===== src/rtl/rbm_gibbs_sequencer.sv =====
// Runs K Gibbs steps over a hidden (V->H) and visible (H->V) RBM layer pair.
// Start is accepted only in IDLE. A watchdog ends the chain early if a layer hangs.
module rbm_gibbs_sequencer #(
  parameter int VIS_DIM = 15,
  parameter int HID_DIM = 5,
  parameter int GIBBS_K = 1,
  parameter int STEP_W  = 8,
  parameter int TMO_CYC = 1023
) (
  input  logic               clock,
  input  logic               reset,
  input  logic               start,
  input  logic [VIS_DIM-1:0] v_in,
  output logic               busy,
  output logic               done,
  output logic               timeout,
  output logic [VIS_DIM-1:0] v_out,
  output logic [HID_DIM-1:0] h_out,
  output logic [STEP_W-1:0]  step_cnt,
  output logic               h_rst,
  output logic               h_valid,
  output logic [VIS_DIM-1:0] h_layer_in,
  input  logic [HID_DIM-1:0] h_sample,
  input  logic               h_finish,
  output logic               v_rst,
  output logic               v_valid,
  output logic [HID_DIM-1:0] v_layer_in,
  input  logic [VIS_DIM-1:0] v_sample,
  input  logic               v_finish
);

  typedef enum logic [2:0] {
    IDLE  = 3'd0,
    CLR_H = 3'd1,
    RUN_H = 3'd2,
    CLR_V = 3'd3,
    RUN_V = 3'd4,
    DONE  = 3'd5
  } state_t;

  localparam logic [15:0]       TMO_LIM   = 16'(TMO_CYC);
  localparam logic [STEP_W-1:0] LAST_STEP = STEP_W'(GIBBS_K - 1);

  state_t             state;
  logic [VIS_DIM-1:0] v_reg;
  logic [HID_DIM-1:0] h_reg;
  logic [15:0]        watchdog;

  // The V and H registers double as the sample outputs and the feed into the opposite layer.
  assign v_out      = v_reg;
  assign h_out      = h_reg;
  assign h_layer_in = v_reg;
  assign v_layer_in = h_reg;

  always_ff @(posedge clock or posedge reset) begin
    if (reset) begin
      state    <= IDLE;
      busy     <= 1'b0;
      done     <= 1'b0;
      timeout  <= 1'b0;
      h_rst    <= 1'b1;
      v_rst    <= 1'b1;
      h_valid  <= 1'b0;
      v_valid  <= 1'b0;
      v_reg    <= '0;
      h_reg    <= '0;
      step_cnt <= '0;
      watchdog <= '0;
    end else begin
      done <= 1'b0;
      case (state)
        IDLE: begin
          h_rst <= 1'b1;
          v_rst <= 1'b1;
          if (start) begin
            v_reg    <= v_in;
            step_cnt <= '0;
            timeout  <= 1'b0;
            busy     <= 1'b1;
            state    <= CLR_H;
          end
        end
        CLR_H: begin
          watchdog <= '0;
          h_rst    <= 1'b0;
          h_valid  <= 1'b1;
          state    <= RUN_H;
        end
        RUN_H: begin
          // A finish arriving on the watchdog limit cycle still counts as a capture.
          if (h_finish) begin
            h_reg   <= h_sample;
            h_valid <= 1'b0;
            h_rst   <= 1'b1;
            state   <= CLR_V;
          end else if (watchdog == TMO_LIM) begin
            timeout <= 1'b1;
            h_valid <= 1'b0;
            h_rst   <= 1'b1;
            state   <= DONE;
          end else begin
            watchdog <= watchdog + 16'd1;
          end
        end
        CLR_V: begin
          watchdog <= '0;
          v_rst    <= 1'b0;
          v_valid  <= 1'b1;
          state    <= RUN_V;
        end
        RUN_V: begin
          if (v_finish) begin
            v_reg    <= v_sample;
            step_cnt <= step_cnt + 1'b1;
            v_valid  <= 1'b0;
            v_rst    <= 1'b1;
            state    <= (step_cnt == LAST_STEP) ? DONE : CLR_H;
          end else if (watchdog == TMO_LIM) begin
            timeout <= 1'b1;
            v_valid <= 1'b0;
            v_rst   <= 1'b1;
            state   <= DONE;
          end else begin
            watchdog <= watchdog + 16'd1;
          end
        end
        DONE: begin
          done  <= 1'b1;
          busy  <= 1'b0;
          h_rst <= 1'b1;
          v_rst <= 1'b1;
          state <= IDLE;
        end
        default: state <= IDLE;
      endcase
    end
  end

endmodule


===== config.mk =====
export PLATFORM = asap7
export DESIGN_NAME = rbm_gibbs_sequencer
export DESIGN_NICKNAME = d
export VERILOG_FILES = /design/src/rtl/rbm_gibbs_sequencer.sv
export SDC_FILE = /design/constraint.sdc
export NUM_CORES = 1
export LEC_CHECK = 0
export BUFFER_PORTS_ARGS = -buffer_cell BUFx2_ASAP7_75t_R
export CORE_MARGIN = 2.5
export CORE_UTILIZATION = 25
export CORNER = TC
export CTS_BUF_LIST = BUFx8_ASAP7_75t_R BUFx16f_ASAP7_75t_R
export DETAILED_ROUTE_END_ITERATION = 16
export PLACE_DENSITY = 0.48
export SYNTH_ARGS = -nofsm -noshare
export SYNTH_HDL_FRONTEND = slang
export SYNTH_SLANG_ARGS = --single-unit

===== constraint.sdc =====
# times in ps, capacitances in fF
create_clock -name clock -period 400 [get_ports clock]
set_input_delay 80 -clock clock [delete_from_list [all_inputs] [get_ports clock]]
set_output_delay 80 -clock clock [all_outputs]
set_load 2 [all_outputs]

# Word-level counts from Yosys, hierarchy flattened
# Index checks and enable logic that the tools add are counted.
[classes]
add_sub_neg = 2
n_mul = 0
n_div = 0
order_cmp = 0
n_eq_ne = 12
n_shift = 0
muxes = 34
bitwise = 0
reduce_logical = 21
[op_table]
columns = ["operator", "n"]
rows = [
  ["$mux W16", 3],
  ["$pmux W16 S3", 1],
  ["$mux W15", 2],
  ["$pmux W15 S2", 1],
  ["$add A16 B1 Y16 const B", 1],
  ["$eq A16 B10 Y1 const B", 1],
  ["$mux W8", 2],
  ["$pmux W8 S2", 1],
  ["$mux W3", 5],
  ["$pmux W3 S5", 1],
  ["$mux W1", 12],
  ["$reduce_and A2 Y1", 6],
  ["$reduce_bool A3 Y1", 4],
  ["$pmux W1 S3", 3],
  ["$add A8 B1 Y8 const B", 1],
  ["$logic_not A8 Y1", 1],
  ["$ne A2 B2 Y1 const B", 4],
  ["$reduce_bool A2 Y1", 4],
  ["$eq A3 B2 Y1 const B", 2],
  ["$eq A3 B3 Y1 const B", 2],
  ["$ne A3 B3 Y1 const B", 2],
  ["$pmux W1 S2", 3],
  ["$reduce_and A3 Y1", 2],
  ["$reduce_and A4 Y1", 1],
  ["other kinds (3)", 4],
]
[totals]
ff_bits = 54
latch_bits = 0
ramBits = 0
romBits = 0
output_inout_bits = 55
n_memories = 0

# Depth between registers and ports, before layout
# Gate-level depths: netlist of the first run.
[logic_depth]
depth_word = 4
depth_mapped = 8

# Least setup slack after synthesis of the first run
# No wires, ideal clock.
[synth_path]
kind = "input -> register"
start = "in v_finish"
end = "reg watchdog[11]"
setup_time_ps = 18.9
arrival_ps = 302.0
slack_ps = 79.1
path_stages = 8
n_path_buf = 3
path_cell_list = "BUFx2 > OR2x2 > OA22x2 > BUFx2 > AO221x1 > BUFx3 > OAI21x1 > OA21x2"
[synth_between]
elab_chain_cells = 2
[synth_lines]
columns = ["element", "line_no", "source"]
rows = [
  ["start, declared", "29", "input logic v_finish"],
  ["$ne A2 B2 Y1 (no source line)", "n/a", ""],
  ["$reduce_and A3 Y1 (no source line)", "n/a", ""],
  ["end signal, assigned", "102", "watchdog <= watchdog + 16'd1;"],
  ["end signal, assigned", "124", "watchdog <= watchdog + 16'd1;"],
  ["end, declared", "47", "logic [15:0] watchdog;"],
]
# Every way passes these cells.
# A chain may end at the register's enable or synchronous reset.

# Worst setup path after layout of the first run
[layout_path]
start = "reg state[0]"
end = "reg v_reg[1], in the netlist h_layer_in[1]"
[layout_between]
elab_chain_cells = 3
elab_cells_between_ends = 7
[layout_lines]
columns = ["element", "line_no", "source"]
rows = [
  ["start, declared", "44", "state_t state;"],
  ["start signal, assigned", "117", "state <= (step_cnt == LAST_STEP) ? DONE : CLR_H;"],
  ["$eq A3 B3 Y1 or $logic_not A3 Y1 (tied branches)", "71", "case (state)"],
  ["$ne A2 B2 Y1 (no source line) or $reduce_bool A2 Y1 (tied branches)", "n/a", ""],
  ["$reduce_and A3 Y1 (no source line)", "n/a", ""],
  ["end signal, assigned", "76", "v_reg <= v_in;"],
  ["end signal, assigned", "113", "v_reg <= v_sample;"],
  ["end, declared", "45", "logic [VIS_DIM-1:0] v_reg;"],
]
# Parallel ways exist; a longest one is shown, timed or not.

==> reports/metrics.yaml, run 1 <==
detailed_routing:
  vias: 3601
  drc: 0
  vias_per_cell: 6.27
  dr.first_iter.drc_count: 45
  wirelength_um: 1230
  wl_per_cell_um: 2.14
  dr.pass1.iters: 2
  final_antenna_net_count: 0
pwr:
  power.total_mw: 0.825
  clkPwrFrac: 0.123
  p_sw_mw: 0.347
  power.density_nw_per_um2: 14400
  swShare: 0.420
  p_leak_nw: 40.5
  p_int_mw: 0.478
  irDropWorstVdd_uv: 2880
  pwr-share-comb: 0.579
  seq_power_share: 0.299
sta:
  layout_min_cycle_time_ps: 322
  hold_viol: 0
  rsz0062_at_grt: "no"
  fmax_mhz: 3100
  slew_headroom: 0.592
  setup_ws_ps: 77.8
  finalSetupTns_ps: 0
  timing.hold.ws_ps: 50.8
  worst_pin_slew_ps: 130
  period_share: 0.805
  skew_ps: 3.20
  finalSetupViolCount: 0
  maxSlewViolCount: 0
synthesis:
  yosys-top-cells-count: "DFFASRHQNx1, AO21x1, INVx1, OA21x2, BUFx2"
  avgSynthCellArea_um2: 0.132
  synth-compound-area-share: 0.276
  netlist_instances: 350
  synth_area_leaders: "DFFASRHQNx1, AO21x1, OA21x2"
  post-synth-top-count-cell: "DFFASRHQNx1"
  netlist_area_um2: 46.3
  yosys.area_share.adder: 0
  seq_area_frac_synth: 0.442
  synthArstFlopShare: 1.00
  synth_cell_types: 27
  synth_flop_cell: "DFFASRHQNx1"
  synthXorXnorAreaFrac: 0.00693
  synth_comb_area_leader: "compound AO/OA/AOI/OAI gates"
  yosysTopAreaCell: "DFFASRHQNx1"
  synthSimpleGateAreaFrac: 0.163
  ys_ff_latch: 54
  synth_top_area_share: 0.442
  ys_warn_count: 1
placed_design:
  port_buffers: 94
  dp_slack_ps: 59.7
  gp_congestion: 0.534
  hpwlAfterDp_um: 946
layout:
  finalNetCount: 515
  final.fill_count: 909
  antenna_cells: 0
  post-route-util: 0.320
  area_growth_pct: 24.0
  drive_gt1_frac: 0.363
worst_hold_path:
  hold_path_class: "in2async"
worst_setup_path:
  arrival_ps: 357
  critical_path_class: "reg2reg"
  timing.rr.start: "state[0]$_DFFE_PP0P_"
  worstPathRequired_ps: 435
  cp-startpoint: "state[0]$_DFFE_PP0P_"
  cp-start-kind: "flop"
  cp_max_fo: 20
  endpoint_kind: "flop"
floorplanning:
  die-area_um2: 346
  num_io_pins: 95
  die-width_um: 18.6
  initial_utilization: 0.258
  die_h_um: 18.6
  core-area_um2: 179
  rows: 49
clock_network:
  clk_latency_ps: 51
  cts_sinks: 54
  ctsResizeCount: 0
  cts_hold_buffers: 0
  cts_setup_buffers: 0
  cts_max_level: 2
  cts_made_buffers: 5
  cts_tree: "done"
  clockBufferDepth: 2
  root_buffer: "BUFx8"
  clkTransAtPathRegs_ps: 19
grt:
  grt_overflow: 0
  grt_pass1_wl_um: 1870
  grt_start_max_net_pins: 32
  grt.total_usage: 0.0422
  grt_pass1_vias: 3425
run_status:
  outcome: "finished clean"
job:
  max-cap-violations: 0
-- layout by cell type, fill, tap and decap left out, types with 4 or more instances in the layout --
| cell | instances |
|---|---|
| BUFx3 | 11 |
| AND4x1 | 4 |
| OR4x1 | 9 |
| AND3x1 | 19 |
| OA21x2 | 39 |
| DFFASRHQNx1 | 54 |
| BUFx2 | 94 |
| AO21x1 | 47 |
| OAI21x1 | 23 |
| INVx1 | 45 |
| TIEHIx1 | 54 |
| OR2x2 | 7 |
| AOI21x1 | 5 |
| AND2x2 | 6 |
| OR3x1 | 14 |
| BUFx8 | 5 |
| NAND2x1 | 17 |
-- area by class of cell --
cell class / instances / area, um2 / share of cell area
Timing Repair Buffer: 106 / 7.96 / 0.139
Clock inverter: 3 / 0.204 / 0.00356
Inverter: 45 / 1.98 / 0.0346
Tie cell: 54 / 2.36 / 0.0412
Clock buffer: 5 / 0.875 / 0.0153
Multi-Input combinational cell: 209 / 20.6 / 0.360
Tap cell: 98 / 2.86 / 0.0498
Sequential cell: 54 / 20.5 / 0.357
-- sequential cells by signal, indices dropped and copies added, names as in the netlist --
| signal | flops |
|---|---|
| timeout | 1 |
| busy | 1 |
| h_rst | 1 |
| state | 3 |
| h_valid | 1 |
| h_out | 5 |
| v_rst | 1 |
| done | 1 |
| v_valid | 1 |
| h_layer_in | 15 |
| watchdog | 16 |
| step_cnt | 8 |
-- through the flow --
| step | instances | instance area, um2 |
|---|---|---|
| final | 574 | 57.3 |
| after CTS | 574 | 57.3 |
| after global routing | 574 | 57.3 |
| after floorplan | 403 | 48.6 |
| after detailed placement | 566 | 56.3 |
| after global placement | 566 | 56.3 |
-- final timing paths --
check | slack (ps) | endpoint | depth (start not counted)
setup / recovery | 78 | h_layer_in[1]$_DFFE_PP0P_ | 5
hold / removal | 51 | watchdog[11]$_DFFE_PP0P_ | 2
setup reg to reg | 78 | h_layer_in[1]$_DFFE_PP0P_ | 5
hold reg to reg | 57 | busy$_DFFE_PP0P_ | 1
max in group asynchronous | 250 | h_out[3]$_DFFE_PP0P_ | 3
min in group clock | 51 | h_out[3]$_DFFE_PP0P_ | 2
-- critical path, cell delays in order, from the launching register on --
cell and delay (ps):
DFFASRHQNx1 86, BUFx3 36, AND2x2 45, NAND2x1 75, AO21x1 36, OA21x2 22
-- routing by layer --
layer / up-vias / wire length, um / GRT usage
M3: 180 / 520 / 0.0760
M1: 1369 / - / -
M2: 2008 / 517 / 0.0930
M4: 44 / 124 / 0.0229
M7: - / 0 / 0
M5: 0 / 65 / 0.0157
M6: 0 / 0 / 0
-- kinds of logic after synthesis --
logic type | after synthesis
AO/OA/AOI/OAI | 125
XOR/XNOR | 2
buffers and inverters | 86
flip-flops | 54
other | 1
AND/OR/NAND/NOR | 82
-- power groups by stage --
| stage | clock (mW) | sequential, mW | combinational (mW) |
|---|---|---|---|
| 6_report | 0.101 | 0.246 | 0.477 |
| 5_1_grt | 0.109 | 0.250 | 0.510 |
| 4_1_cts | 0.105 | 0.247 | 0.487 |
| 3_5_place_dp | 0 | 0.251 | 0.486 |
| 3_3_place_gp | 0 | 0.250 | 0.484 |
| 2_1_floorplan | 0 | 0.243 | 0.395 |
Note: power is estimated with default switching activity, not from simulation.
==> run 2: changes to the inputs <==
Clock period 400 ps to 300 ps, I/O delays scaled along.
==> reports/metrics.yaml, run 2 (synthesized netlist as in run 1, its figures left out) <==
layout:
  post-route-util: 0.331
  final_common_cell: "BUFx2"
  area_growth_pct: 28.3
  top_register: "watchdog"
  antenna_cells: 0
  final_cell_area_um2: 59.3
  largest_reg_flops: 16
  final_cell_mix: "BUFx2, DFFASRHQNx1, TIEHIx1, AO21x1, INVx1"
  drive_gt1_frac: 0.394
  finalNetCount: 535
grt:
  gr-usage-m3: 0.0728
  m4_usage: 0.0201
  grt_pass1_wl_um: 1880
  use_m2: 0.102
  grt_overflow: 0
  grt_pass1_vias: 3415
  grt_busiest_layer: "M2"
  grt_start_max_net_pins: 35
  grt.total_usage: 0.0423
detailed_routing:
  final_antenna_net_count: 0
  vias: 3673
  vias_per_cell: 6.19
  wirelength_um: 1220
  wl_per_cell_um: 2.06
  dr.pass1.iters: 4
  dr.first_iter.drc_count: 91
  drc: 0
clock_network:
  root_buffer: "BUFx8"
  cts_made_buffers: 5
  clockBufferDepth: 2
  cts_hold_buffers: 0
  cts_sinks: 54
  clkTransAtPathRegs_ps: 19
  cts_max_level: 2
  cts_tree: "done"
  clk_latency_ps: 51
worst_setup_path:
  cp_num_buf_inv: 0
  critical_path_class: "reg2reg"
  endpoint_kind: "flop"
  worstPathRequired_ps: 331
  ff2ff_path_depth: 5
  critPathTopFamily: "simple AND/OR/NAND/NOR gates"
  cp_num_cells: 5
  cp_max_fo: 5
  cp-start-kind: "flop"
  slowest_stage: "DFFASRHQNx1"
  max_stage_delay_ps: 74
  cp_cell_sequence: "OR5x1 > OR5x1 > OR3x1 > OR3x1 > OAI21x1"
  arrival_ps: 323
floorplanning:
  num_io_pins: 95
  die_h_um: 18.6
  die-width_um: 18.6
  core-area_um2: 179
  initial_utilization: 0.258
  die-area_um2: 346
  rows: 49
sta:
  skew_ps: 3.16
  finalSetupTns_ps: 0
  setup_ws_ps: 8.10
  rsz0062_at_grt: "no"
  maxSlewViolCount: 0
  layout_min_cycle_time_ps: 292
  period_share: 0.973
  finalSetupViolCount: 0
  fmax_mhz: 3430
  hold_viol: 0
  worst_pin_slew_ps: 129
  slew_headroom: 0.597
worst_hold_path:
  hold_depth: 2
  hold_path_class: "in2reg"
pwr:
  power.total_mw: 1.14
  irDropWorstVdd_uv: 4460
  power.density_nw_per_um2: 19200
  p_leak_nw: 44.2
placed_design:
  hpwlAfterDp_um: 961
  port_buffers: 94
  gp_congestion: 0.531
  dp_slack_ps: 1.52
  place_area_um2: 58.1
run_status:
  outcome: "finished clean"
job:
  max-cap-violations: 0
## run 2: cell types whose count changed in the layout (fill, tap and decap cells not counted)
| cell | delta |
|---|---|
| BUFx6f | +3 |
| AO21x2 | +1 |
| INVx4 | -1 |
| AO221x2 | +1 |
| AO221x1 | -1 |
| BUFx3 | +17 |
| AO21x1 | -1 |
| INVx1 | -1 |
| BUFx8 | +1 |
## run 2: what timing repair did
item | CTS | global route
setup buffers | 0 | 1
endpoints found under the setup margin | 0 | 12
resized for setup | 0 | 2
## run 2: routing by layer
layer	part of all wire	routed length (um)
M4	0.094	115
M7	0	0
M6	0	0
M2	0.44	540
M3	0.42	509
M5	0.043	53
## run 2: where the power goes
part           internal, mW  switching (mW)  total [mW]  leakage [nW]
Sequential            0.283          0.0371       0.320          9.06
Clock                0.0697          0.0701       0.140          1.51
Combinational         0.320           0.359       0.679          33.6
## run 2: metrics by stage
step / hold slack (ps) / cells
after floorplan: 55.2 / 403
after global placement: 56.8 / 585
after detailed placement: 58.2 / 585
after CTS: 28.8 / 592
after global routing: 27.8 / 593
final: 30.8 / 593
## run 2: area by class of cell
class,count,area [um2]
sequential,54,20.5
multi-input combinational,209,20.7
tie,54,2.36
fill,867,120
clock buffer,6,1.05
inverter,45,1.98
clock inverter,1,0.0729
tap,98,2.86
timing repair buffer,126,9.89
## run 2: worst paths after layout
check | startpoint | end | slack, ps
hold / removal | h_sample[0] | h_out[0]$_DFFE_PP0P_ | 31
setup reg to reg | watchdog[3]$_DFFE_PP0P_ | watchdog[14]$_DFFE_PP0P_ | 8
min in group asynchronous | reset | watchdog[10]$_DFFE_PP0P_ | 34
hold reg to reg | busy$_DFFE_PP0P_ | busy$_DFFE_PP0P_ | 57
max in group asynchronous | reset | h_layer_in[6]$_DFFE_PP0P_ | 189
setup / recovery | watchdog[3]$_DFFE_PP0P_ | watchdog[14]$_DFFE_PP0P_ | 8
==> run 3: changes to the inputs <==
Settings changed: SETUP_SLACK_MARGIN set to 30.0.
==> reports/metrics.yaml, run 3 (synthesized netlist as in run 1, its figures left out) <==
detailed_routing:
  vias: 3667
  dr_wl_m3_um: 530
  wirelength_um: 1230
  wl_per_cell_um: 2.02
  dr.first_iter.drc_count: 90
  wl_m4_um: 104
  vias_per_cell: 6.05
  final_antenna_net_count: 0
  dr.pass1.iters: 3
  wl_m2_um: 501
  drc: 0
layout:
  final_cell_mix: "BUFx2, DFFASRHQNx1, TIEHIx1, AO21x1, INVx1"
  final_common_cell: "BUFx2"
  largest_reg_flops: 16
  top_register: "watchdog"
  antenna_cells: 0
  drive_gt1_frac: 0.415
  post-route-util: 0.338
  area_growth_pct: 30.9
  final_cell_area_um2: 60.5
  final.fill_count: 898
  finalNetCount: 547
placed_design:
  dp_slack_ps: 16.4
  place_area_um2: 58.3
  gp_congestion: 0.535
  port_buffers: 94
  hpwlAfterDp_um: 955
worst_setup_path:
  cp_num_buf_inv: 1
  cp_max_fo: 7
  ff2ff_path_depth: 6
  endpoint_kind: "flop"
  critPathTopFamily: "compound AO/OA/AOI/OAI gates"
  arrival_ps: 302
  cp_cell_sequence: "OR2x2 > OA22x2 > AO221x2 > BUFx6f > OR3x1 > OAI21x1"
  r2r_end: "watchdog[13]$_DFFE_PP0P_"
  max_stage_delay_ps: 75
  r2r_slack_ps: 30
  worstPathRequired_ps: 333
  timing.rr.start: "state[2]$_DFFE_PP0P_"
  slowest_stage: "DFFASRHQNx1"
  cp-start-kind: "flop"
  critical_path_class: "reg2reg"
sta:
  skew_ps: 3.29
  period_share: 0.899
  finalSetupTns_ps: 0
  hold_viol: 0
  rsz0062_at_grt: "yes"
  finalSetupViolCount: 0
  setup_ws_ps: 30.3
  maxSlewViolCount: 0
  worst_pin_slew_ps: 101
  layout_min_cycle_time_ps: 270
  fmax_mhz: 3710
  slew_headroom: 0.686
clock_network:
  cts_sinks: 54
  cts_max_level: 2
  clockBufferDepth: 2
  root_buffer: "BUFx8"
  clkTransAtPathRegs_ps: 19
  cts_hold_buffers: 0
  cts_made_buffers: 5
  clk_latency_ps: 51
  cts_tree: "done"
grt:
  grt_overflow: 0
  grt.total_usage: 0.0425
  grt_pass1_vias: 3460
  grt_pass1_wl_um: 1900
  grt_start_max_net_pins: 35
floorplanning:
  num_io_pins: 95
  die-width_um: 18.6
  initial_utilization: 0.258
  rows: 49
  core-area_um2: 179
  die-area_um2: 346
  die_h_um: 18.6
worst_hold_path:
  hold_path_class: "in2async"
pwr:
  irDropWorstVdd_uv: 4340
  p_leak_nw: 46.4
  power.density_nw_per_um2: 19300
job:
  max-cap-violations: 0
run_status:
  outcome: "finished clean"
[run 3: how the worst max path moves through the flow]
stage,slack (ps),to,cells past startpoint,startpoint
after floorplan,-16,watchdog[14]$_DFFE_PP0P_,7,watchdog[0]$_DFFE_PP0P_
after global placement,17,watchdog[12]$_DFFE_PP0P_,6,state[0]$_DFFE_PP0P_
after detailed placement,16,watchdog[12]$_DFFE_PP0P_,6,watchdog[7]$_DFFE_PP0P_
after CTS,31,timeout$_DFFE_PP0P_,5,watchdog[3]$_DFFE_PP0P_
after global routing,22,timeout$_DFFE_PP0P_,5,watchdog[4]$_DFFE_PP0P_
final,30,watchdog[13]$_DFFE_PP0P_,6,state[2]$_DFFE_PP0P_
[run 3: where the power goes]
group	total, mW	internal [mW]	switching, mW
Combinational	0.717	0.348	0.370
Sequential	0.319	0.283	0.0359
Clock	0.129	0.0598	0.0694
Total	1.17	0.690	0.475
[run 3: routing by layer]
metal / part of all wire / vias up / GRT usage
M5: 0.072 / 2 / 0.0192
M7: 0 / - / 0
M1: - / 1433 / -
M3: 0.43 / 166 / 0.0768
M2: 0.41 / 2009 / 0.0949
M4: 0.085 / 57 / 0.0179
M6: 0 / 0 / 0
[run 3: timing repair]
| action | 4_1_cts | 5_1_grt |
|---|---|---|
| endpoints found under the setup margin | 33 | 29 |
| setup buffers | 7 | 4 |
| pin swaps | 6 | 7 |
| gates resized for setup | 3 | 2 |
| cloned | 0 | 0 |
[run 3: metrics by stage]
stage          std cells  hold slack [ps]  power (mW)
2_1_floorplan        403             55.2       0.863
3_5_place_dp         587             57.1        1.02
5_1_grt              606             27.1        1.22
4_1_cts              602             26.3        1.17
6_report             606             26.8        1.17
3_3_place_gp         587             57.1        1.02
[run 3: area by class of cell]
class / instances / area, um2 / share of cell area
Multi-Input combinational cell: 209 / 20.8 / 0.343
Clock buffer: 5 / 0.875 / 0.0145
Inverter: 45 / 2.00 / 0.0330
Timing Repair Buffer: 138 / 11.1 / 0.183
Tap cell: 98 / 2.86 / 0.0472
Sequential cell: 54 / 20.5 / 0.338
Clock inverter: 3 / 0.160 / 0.00265
Tie cell: 54 / 2.36 / 0.0390
